File: config.mk
export PLATFORM = asap7
export DESIGN_NAME = pixel_mux_flat
export DESIGN_NICKNAME = d
export VERILOG_FILES = /design/src/rtl/pixel_mux_if.sv /design/src/rtl/pixel_mux.sv /design/src/flat_wrapper.sv
export SDC_FILE = /design/constraint.sdc
export NUM_CORES = 1
export LEC_CHECK = 0
export BUFFER_PORTS_ARGS = -buffer_cell BUFx2_ASAP7_75t_R
export CELL_PAD_IN_SITES_DETAIL_PLACEMENT = 1
export CELL_PAD_IN_SITES_GLOBAL_PLACEMENT = 1
export CORE_AREA = 1 1 7.3 7.5
export CORNER = BC
export DETAILED_ROUTE_END_ITERATION = 10
export DIE_AREA = 0 0 8.3 8.5
export GPL_TIMING_DRIVEN = 0
export PLACE_DENSITY_LB_ADDON = 0.2
export SLEW_MARGIN = 20
export SYNTH_ARGS = -nofsm -noshare
export SYNTH_HDL_FRONTEND = slang
export SYNTH_SLANG_ARGS = --single-unit
File: constraint.sdc
# times in ps, capacitances in fF
create_clock -name clk -period 380 [get_ports clk]
set_input_delay 38 -clock clk [delete_from_list [all_inputs] [get_ports clk]]
set_output_delay 38 -clock clk [all_outputs]
set_load 10 [all_outputs]
File: src/rtl/pixel_mux_if.sv
// Pixel-pipeline bundle between the PPU fetch/render logic and the palette mux.
interface pixel_mux_if;
  logic        line_start;
  logic        pix_en;
  logic [3:0]  bg_pix;
  logic [3:0]  spr_pix;
  logic        spr_behind;
  logic        spr_zero;
  logic        show_bg;
  logic        show_spr;
  logic        left_bg;
  logic        left_spr;
  logic [13:0] vaddr;
  logic        frame_clr;
  logic [4:0]  pal_addr;
  logic        pix_valid;
  logic        spr0_hit;

  modport master (
    output line_start, pix_en, bg_pix, spr_pix, spr_behind, spr_zero,
           show_bg, show_spr, left_bg, left_spr, vaddr, frame_clr,
    input  pal_addr, pix_valid, spr0_hit
  );

  modport slave (
    input  line_start, pix_en, bg_pix, spr_pix, spr_behind, spr_zero,
           show_bg, show_spr, left_bg, left_spr, vaddr, frame_clr,
    output pal_addr, pix_valid, spr0_hit
  );
endinterface

File: src/rtl/pixel_mux.sv
// Background/sprite priority mux producing the palette RAM address, sprite-0 hit and a
// pix_valid strobe delayed VLD_DELAY cycles; all outputs registered, no backpressure.
module pixel_mux #(
  parameter int VLD_DELAY = 2
) (
  input logic        clk,
  input logic        rst,
  pixel_mux_if.slave bus
);

  localparam logic [8:0] X_END = 9'd256;
  localparam logic [8:0] X_LAST = 9'd255;

  logic [8:0]           x;
  logic [4:0]           pal_addr_q;
  logic [VLD_DELAY-1:0] vld_sr;
  logic                 spr0_hit_q;

  logic       accept;
  logic       left_zone;
  logic       bg_opq;
  logic       spr_opq;
  logic       backdrop;
  logic       hit_set;
  logic [4:0] mux_addr;

  // Leftmost 8 pixels are x=0..7; x[8:3] is zero only there.
  assign left_zone = (x[8:3] == 6'd0);
  assign accept    = bus.pix_en && !x[8];

  assign bg_opq  = (bus.bg_pix[1:0] != 2'd0) && bus.show_bg &&
                   (!left_zone || bus.left_bg);
  assign spr_opq = (bus.spr_pix[1:0] != 2'd0) && bus.show_spr &&
                   (!left_zone || bus.left_spr);

  // With rendering off and v pointing into palette space, the PPU shows that entry.
  assign backdrop = !bus.show_bg && !bus.show_spr && (bus.vaddr[13:8] == 6'h3F);

  assign hit_set = accept && bus.spr_zero && bg_opq && spr_opq && (x != X_LAST);

  always_comb begin
    mux_addr = 5'h00;
    if (bg_opq && spr_opq) begin
      mux_addr = bus.spr_behind ? {1'b0, bus.bg_pix} : {1'b1, bus.spr_pix};
    end else if (spr_opq) begin
      mux_addr = {1'b1, bus.spr_pix};
    end else if (bg_opq) begin
      mux_addr = {1'b0, bus.bg_pix};
    end
  end

  // Counter parks at 256 so stray pix_en beyond the visible line is ignored.
  always_ff @(posedge clk or negedge rst) begin
    if (!rst) begin
      x <= X_END;
    end else if (bus.line_start) begin
      x <= 9'd0;
    end else if (bus.pix_en && !x[8]) begin
      x <= x + 9'd1;
    end
  end

  always_ff @(posedge clk or negedge rst) begin
    if (!rst) begin
      pal_addr_q <= 5'h00;
    end else if (backdrop) begin
      pal_addr_q <= bus.vaddr[4:0];
    end else if (accept) begin
      pal_addr_q <= mux_addr;
    end
  end

  always_ff @(posedge clk or negedge rst) begin
    if (!rst) begin
      vld_sr <= '0;
    end else begin
      vld_sr[0] <= accept;
      for (int i = 1; i < VLD_DELAY; i++) begin
        vld_sr[i] <= vld_sr[i-1];
      end
    end
  end

  always_ff @(posedge clk or negedge rst) begin
    if (!rst) begin
      spr0_hit_q <= 1'b0;
    end else if (bus.frame_clr) begin
      spr0_hit_q <= 1'b0;
    end else if (hit_set) begin
      spr0_hit_q <= 1'b1;
    end
  end

  assign bus.pal_addr  = pal_addr_q;
  assign bus.pix_valid = vld_sr[VLD_DELAY-1];
  assign bus.spr0_hit  = spr0_hit_q;

endmodule

File: src/flat_wrapper.sv
// flat-port wrapper written by rule: the top's interface ports become plain ports
module pixel_mux_flat 
#(
  parameter int VLD_DELAY = 2
)
  (clk, rst, bus_line_start, bus_pix_en, bus_bg_pix, bus_spr_pix, bus_spr_behind, bus_spr_zero, bus_show_bg, bus_show_spr, bus_left_bg, bus_left_spr, bus_vaddr, bus_frame_clr, bus_pal_addr, bus_pix_valid, bus_spr0_hit);
  pixel_mux_if bus_i ();
  input logic clk;
  input logic rst;
  input wire logic [$bits(bus_i.line_start)-1:0] bus_line_start;
  input wire logic [$bits(bus_i.pix_en)-1:0] bus_pix_en;
  input wire logic [$bits(bus_i.bg_pix)-1:0] bus_bg_pix;
  input wire logic [$bits(bus_i.spr_pix)-1:0] bus_spr_pix;
  input wire logic [$bits(bus_i.spr_behind)-1:0] bus_spr_behind;
  input wire logic [$bits(bus_i.spr_zero)-1:0] bus_spr_zero;
  input wire logic [$bits(bus_i.show_bg)-1:0] bus_show_bg;
  input wire logic [$bits(bus_i.show_spr)-1:0] bus_show_spr;
  input wire logic [$bits(bus_i.left_bg)-1:0] bus_left_bg;
  input wire logic [$bits(bus_i.left_spr)-1:0] bus_left_spr;
  input wire logic [$bits(bus_i.vaddr)-1:0] bus_vaddr;
  input wire logic [$bits(bus_i.frame_clr)-1:0] bus_frame_clr;
  output wire logic [$bits(bus_i.pal_addr)-1:0] bus_pal_addr;
  output wire logic [$bits(bus_i.pix_valid)-1:0] bus_pix_valid;
  output wire logic [$bits(bus_i.spr0_hit)-1:0] bus_spr0_hit;
  assign bus_i.line_start = bus_line_start;
  assign bus_i.pix_en = bus_pix_en;
  assign bus_i.bg_pix = bus_bg_pix;
  assign bus_i.spr_pix = bus_spr_pix;
  assign bus_i.spr_behind = bus_spr_behind;
  assign bus_i.spr_zero = bus_spr_zero;
  assign bus_i.show_bg = bus_show_bg;
  assign bus_i.show_spr = bus_show_spr;
  assign bus_i.left_bg = bus_left_bg;
  assign bus_i.left_spr = bus_left_spr;
  assign bus_i.vaddr = bus_vaddr;
  assign bus_i.frame_clr = bus_frame_clr;
  assign bus_pal_addr = bus_i.pal_addr;
  assign bus_pix_valid = bus_i.pix_valid;
  assign bus_spr0_hit = bus_i.spr0_hit;
  pixel_mux #(.VLD_DELAY(VLD_DELAY)) u_core (.clk(clk), .rst(rst), .bus(bus_i));
endmodule
Word level (Yosys, flattened, before mapping):

Index checks and enable logic that the tools add are counted.

* bits in registers: 17
* input bits: 33
* output and inout bits: 7

* add/sub/neg operators: 1
* equal/unequal tests: 2
* multiplexer cells: 10
* reductions and logical operators: 24

Operators by type and width (count)
* two-way mux 5 bit: 5
* two-way mux 9 bit: 2
* logical AND 1 bit: 12
* nonzero test 2 bit: 5
* adder 9 x 1 -> 9 bit, second input constant: 1
* != test 9 x 8 -> 1 bit, second input constant: 1
* equality test 6 bit, second input constant: 1
* logical NOT 6 bit: 1
* logical NOT 1 bit: 4
* two-way mux 4 bit: 1
* logical OR 1 bit: 2
* two-way mux 1 bit: 2

Logic depth before layout (Yosys ltp):

Gate-level depths: netlist of run 1.

* depth in word-level cells: 9
* depth in mapped cells: 5
* mapped depth without buffers: 5

Least setup slack after synthesis of run 1:

OpenSTA, ideal clock, no wires.

* path kind: reg-to-reg
* start point: register u_core.x[8]
* end point: register u_core.x[5]
* library setup time: 14.7 ps
* arrival: 169.2 ps
* data required time: 365.3 ps
* slack: 196.1 ps
* cell stages (with the launch flop): 6
* buffers on the path: 0
* path through: DFFASRHQNx1 NAND2x2 OR4x1 OR3x1 XOR2x2 AND2x2

* cells in the longest elaborated chain, start to end: 3

Ends and longest elaborated chain
* from (decl): RTL line pixel_mux.sv:14 `logic [8:0] x;`
* from (signal assigned): RTL line pixel_mux.sv:59 `x <= x + 9'd1;`
* logical NOT 1 bit: RTL line pixel_mux.sv:58 `end else if (bus.pix_en && !x[8]) begin`
* logical AND 1 bit: RTL line pixel_mux.sv:58
* nonzero test 2 bit (no line)

Every way passes these cells.
A chain may end at the register's enable or synchronous reset.

Worst setup path in the final report of run 1:

Same ends and word-level chain as after synthesis.

==> results of run 1 <==
final cells by class:
type	instances	share of cell area
inverters	20	0.0427
tie cells	17	0.0357
flip-flops and latches	17	0.310
multi-input cells	78	0.408
well taps	46	0.0644
repair buffers	36	0.126
clock buffers	4	0.0140
how the worst max path moves through the flow:
stage,start,endpoint,slack (ps),cells past startpoint
6_report,u_core.x[8],u_core.x[5],184,5
5_1_grt,u_core.x[8],u_core.x[5],181,5
4_1_cts,u_core.x[8],u_core.x[5],185,5
3_5_place_dp,u_core.x[8],u_core.x[5],187,5
3_3_place_gp,u_core.x[8],u_core.x[5],187,5
2_1_floorplan,u_core.x[8],u_core.x[5],196,5
synth_stat cells (2+ instances only):
cell type,n,share of area
OA21x2,7,0.045
OA211x2,5,0.037
XOR2x2,3,0.030
NAND2x1,8,0.044
AND4x1,2,0.013
NOR2x1,3,0.017
AND3x2,2,0.013
DFFASRHQNx1,17,0.41
OA33x2,4,0.037
OR4x1,4,0.026
OAI22x1,2,0.018
AND3x1,4,0.022
OAI21x1,4,0.029
INVx1,19,0.052
AND2x2,7,0.039
OR3x2,4,0.026
OR2x4,2,0.015
AOI21x1,4,0.029
OR3x1,3,0.017
OR2x2,4,0.022
layer usage:
layer | share of wire | track usage
M7 | 0 | 0
M4 | 0.088 | 0.0292
M3 | 0.46 | 0.126
M2 | 0.38 | 0.133
M5 | 0.067 | 0.0269
M6 | 0 | 0
logic make-up after synthesis:
group           Yosys count
flops                    17
buf+inv                  20
other cells               1
compound gates           27
xor+xnor                  4
simple gates             47
power breakdown:
group	switching [mW]	internal [mW]	leakage [nW]	total, mW
Combinational	0.0258	0.0188	8.36	0.0446
Clock	0.0202	0.0141	0.174	0.0343
Sequential	0.00206	0.0486	1.83	0.0507
Total	0.0481	0.0814	10.4	0.129
worst max-delay path, delay by kind of cell (launching register included):
kind,cells,cell delay [ps]
DFF,1,56
and+or+nand+nor,4,99
xor gates and xnor gates,1,27
stage by stage:
step | instances | worst slack (ps)
6_report | 218 | 184
5_1_grt | 218 | 181
4_1_cts | 218 | 185
3_5_place_dp | 214 | 187
3_3_place_gp | 214 | 187
2_1_floorplan | 132 | 196
registers in the layout, summed over array words and instances (netlist names):
register / count
u_core.vld_sr: 2
u_core.x: 9
u_core.bus.spr0_hit: 1
u_core.bus.pal_addr: 5
==> qor.yml, run 1 <==
run_status: "complete, no violations"
io_buffers: 36
die-area_sq_um: 70.6
core_sq_um: 38.9
syn_inst: 116
h-tree-depth: 1
final_nets: 206
synth-seq-cells: 17
synthXorXnorAreaFrac: 0.0404
cts_hold_buf: 0
die_w_um: 8.30
fin_crit_sh: 0.515
syn_avg_cell_area_sq_um: 0.137
tightest_slew_ps: 57.7
multi_input_area_sq_um: 8.49
reg2reg_to: "u_core.x[5]"
start_util: 0.408
cp-end-kind: "flop"
worstHoldStart: "bus_frame_clr"
required_ps: 401
cts_root_buffer: "BUFx2"
crit_slowest_cell: "DFFASRHQNx1"
route.m4.wl_um: 30
vdd_drop_max_mv: 1.40
final_cell_mix: "BUFx2 (40), INVx1 (19), DFFASRHQNx1 (17), TIEHIx1 (17), NAND2x1 (8)"
dp_hpwl_um: 297
postCtsSetupRepairBufs: 0
min_period_ps: 196
ys_seq_area_frac: 0.406
synthSimpleGateAreaFrac: 0.288
fin_skew_ps: 2.57
async_flop_share: 1.00
syn_area_sq_um: 15.9
drtIter0Drc: 24
whs_path_depth: 2
start_kind: "flop"
yosysWarnings: 1
synth_fa_ha_area_frac: 0
area_growth_pct: 31.3
drtPass1Iterations: 3
m2_length_um: 130
routedWlPerCell_um: 1.57
cts.repair.resized: 0
setup_viol: 0
grt_pass1_wl_um: 562
wl_m3_um: 158
yosysUniqueCellTypes: 28
layout-drive-gt1-share: 0.483
slew_violations: 0
reg2reg_depth: 5
fin_hold_ws_ps: 6.95
path_cells: "NAND2x2, OR4x1, OR3x1, XOR2x2, AND2x2"
placed_cell_area_sq_um: 20.5
grt_overflow: 0
report.final.hold_viol_count: 0
synth-main-ff-cell: "DFFASRHQNx1"
grt_use_total: 0.0642
power.total_mw: 0.129
numCtsBuffers: 3
maxCapViolCount: 0
routabilityCongestion: 0.505
arrival_ps: 217
grt_pass1_vias: 1276
final-seq-area_sq_um: 6.44
fin_area_sq_um: 20.8
power_density_nw_per_um2: 6220
cp_max_fo: 6
num_vias: 1268
drtAntennaViolNets: 0
fin_tns_setup_ps: 0
drc: 0
grt_max_degree: 18
max_slew_margin: 0.820
timing.rr.start: "u_core.x[8]"
layout.cells.most_common: "BUFx2"
routed_wl_um: 342
clk_latency_ps: 33
ios: 40
dieHeight_um: 8.50
rows: 23
clockBufferDepth: 2
clk_pin_slew_ps: 21
p_leak_nw: 10.4
viasPerCell: 5.82
cts_sinks: 17
synth_compound_area_frac: 0.207
cts_tree: "built"
rsz0062_at_grt: "no"
whs_endpoint: "u_core.bus.spr0_hit"
diodes: 0
cp_slowest_stage_delay_ps: 56
reg2reg_slack_ps: 184
synth_comb_area_leader: "simple AND/OR/NAND/NOR gates"
hp-class: "input pin to flop"
critPathKind: "flop to flop"
fmax_ghz: 5.11
fin_util: 0.535
num-fill-cells: 306
Note: power is estimated with default switching activity, not from simulation.
==> run 2, diff against run 1 <==
- CORE_AREA: 1 1 7.3 7.5 -> 1 1 7.5 7.7
- DIE_AREA: 0 0 8.3 8.5 -> 0 0 8.5 8.7
- clock period: 380 -> 188 ps (I/O delays scaled with it)
==> run 2 against run 1 <==
  * Clock power rose to 3.0 times the previous value
  * Count of clock-buffer cells in the layout unchanged
  * Wire length up 8.5%
  * Critical path type unchanged
  * Largest cell class unchanged
  * Largest power group is now clock
==> qor.yml, run 2 (synthesized netlist as in run 1, its figures left out) <==
grt_pass1_vias: 1331  # +4.3%
numCtsBuffers: 3  # unchanged
diodes: 0  # unchanged
comb_power_share: 0.314  # -0.030
fmax_ghz: 5.47  # +7.0%
cts_sinks: 17  # unchanged
fin_skew_ps: 3.75  # +1.18 ps
cp-end-kind: "flop"
clockBufferDepth: 2  # unchanged
start_kind: "flop"
p_sw_mw: 0.104  # +120%
num_vias: 1349  # +6.4%
drtIter0Drc: 43  # +79%
startpoint: "u_core.x[0]"
vdd_drop_max_mv: 2.95  # +110%
dp.cells: 216  # +0.93%
crit_slowest_cell: "DFFASRHQNx1"
die-area_sq_um: 74.0  # +4.8%
grt_pass1_wl_um: 608  # +8.2%
path_delay_family: "simple AND/OR/NAND/NOR gates"
viasPerCell: 5.84  # +0.40%
grt_overflow: 0  # unchanged
cp_max_fo: 5  # -1
dieHeight_um: 8.70  # +2.4%
min_period_ps: 183  # -12.8 ps
final_cells: 231  # +6.0%
worstHoldStart: "bus_pix_en"
num-fill-cells: 317  # +3.6%
fin_crit_sh: 0.972  # +0.457
final_nets: 217  # +5.3%
layout-drive-gt1-share: 0.519  # +0.0366
path_buf_inv: 0  # unchanged
io_buffers: 36  # unchanged
cts_tree: "built"
routed_wl_um: 371  # +8.5%
start_util: 0.381  # -0.0268
fin_area_sq_um: 21.9  # +5.3%
place_worst_setup_slack_ps: -6.93  # -194 ps
p_int_mw: 0.197  # +140%
p_leak_nw: 11.4  # +10%
ios: 40  # unchanged
rsz0062_at_grt: "no"
dp_hpwl_um: 300  # +1.0%
report.final.hold_viol_count: 0  # unchanged
hp-class: "input pin to flop"
drtAntennaViolNets: 0  # unchanged
run_status: "complete, no violations"
rows: 24  # +4.3%
final_critical_path_setup_slack_ps: 5.32  # -179 ps
routedWlPerCell_um: 1.61  # +2.4%
tightest_slew_ps: 40.8  # -16.9 ps
cp_slowest_stage_delay_ps: 58  # +2 ps
pwr-share-clk: 0.346  # +0.081
grt_max_degree: 12  # -6
core_sq_um: 41.6  # +7.0%
clk_pin_slew_ps: 22  # +2 ps
p_sw_frac: 0.347  # -0.0243
setup_viol: 0  # unchanged
regMostFlops: "u_core.x"
final_cell_mix: "BUFx2 (46), INVx1 (19), DFFASRHQNx1 (17), TIEHIx1 (17), NAND2x1 (8)"
grt_use_total: 0.0661  # +0.00189
die_w_um: 8.50  # +2.4%
routabilityCongestion: 0.483  # -4.4%
drc: 0  # unchanged
maxCapViolCount: 0  # unchanged
seqPwrFrac: 0.340  # -0.051
h-tree-depth: 1  # unchanged
required_ps: 211  # -190 ps
max_slew_margin: 0.873  # +0.0528
clk_latency_ps: 34  # +2 ps
path_cells: "OR4x2, OR3x1, XOR2x2, AND2x2"
timing.rr.start: "u_core.x[0]"
critPathKind: "flop to flop"
layout.cells.most_common: "BUFx2"
cts_root_buffer: "BUFx2"
slew_violations: 0  # unchanged
arrival_ps: 206  # -11 ps
largest_register_ffs: 9  # unchanged
area_growth_pct: 38.1
placed_cell_area_sq_um: 20.6  # +0.28%
drtPass1Iterations: 4  # +1
power_density_nw_per_um2: 13700  # +120%
==> run 2: cell types whose count changed in the layout (fill, tap and decap cells not counted) <==
cell / change
BUFx2: +6
BUFx3: +4
BUFx12: +1
OR4x1: -1
OR4x2: +1
==> run 2: per-stage QoR <==
| stage | TNS, ps | hold WS (ps) | power (mW) | utilization |
|---|---|---|---|---|
| floorplan | 0 | -6.99 | 0.164 | - |
| global placement | -4.12 | 24.9 | 0.194 | 0.494 |
| global route | 0 | 0.426 | 0.311 | 0.526 |
| finish | 0 | 1.77 | 0.301 | 0.526 |
| detailed placement | -6.93 | 25.1 | 0.196 | 0.494 |
| CTS | 0 | 0.763 | 0.302 | 0.522 |
==> run 2: final cells by class <==
class,count,area [sq um],area share
tap,48,1.40,0.0639
clock buffer,4,0.452,0.0206
timing repair buffer,47,3.48,0.159
multi-input combinational,78,8.50,0.388
sequential,17,6.44,0.294
inverter,20,0.889,0.0406
tie,17,0.744,0.0339
==> run 2: worst paths after layout <==
kind	slack [ps]	depth (start not counted)	to
min in group asynchronous	5	3	u_core.bus.pal_addr[0]
max reg2reg	5	4	u_core.x[5]
min reg2reg	32	1	u_core.vld_sr[1]
max	5	4	u_core.x[5]
min	2	3	u_core.x[8]
max in group asynchronous	143	4	u_core.x[1]
==> run 2: power groups by stage <==
stage,logic (mW),clock network (mW),registers [mW]
floorplan,0.0597,0,0.105
global placement,0.0894,0,0.105
detailed placement,0.0903,0,0.105
CTS,0.0938,0.106,0.102
global route,0.0980,0.110,0.103
finish,0.0944,0.104,0.102
==> run 2: routing by layer <==
metal  GRT usage  routed length (um)  vias up
M4        0.0309                  37       22
M1             -                   -      518
M3         0.137                 188       87
M7             0                   0        -
M6             0                   0        0
M2         0.134                 129      722
M5        0.0197                  16        0
==> run 2: worst reg2reg max path: cells and delay by family (launching register included) <==
family / cells / stage delay (ps)
xor+xnor: 1 / 28
simple gates: 3 / 87
flops: 1 / 58
==> run 2: what timing repair did <==
action / 4_1_cts / 5_1_grt
setup endpoints to repair: 1 / 1
pin swaps: 2 / 3
hold endpoints to repair: 19 / 0
resized for setup: 1 / 0
hold buffers: 7 / 0
setup buffers: 2 / 2
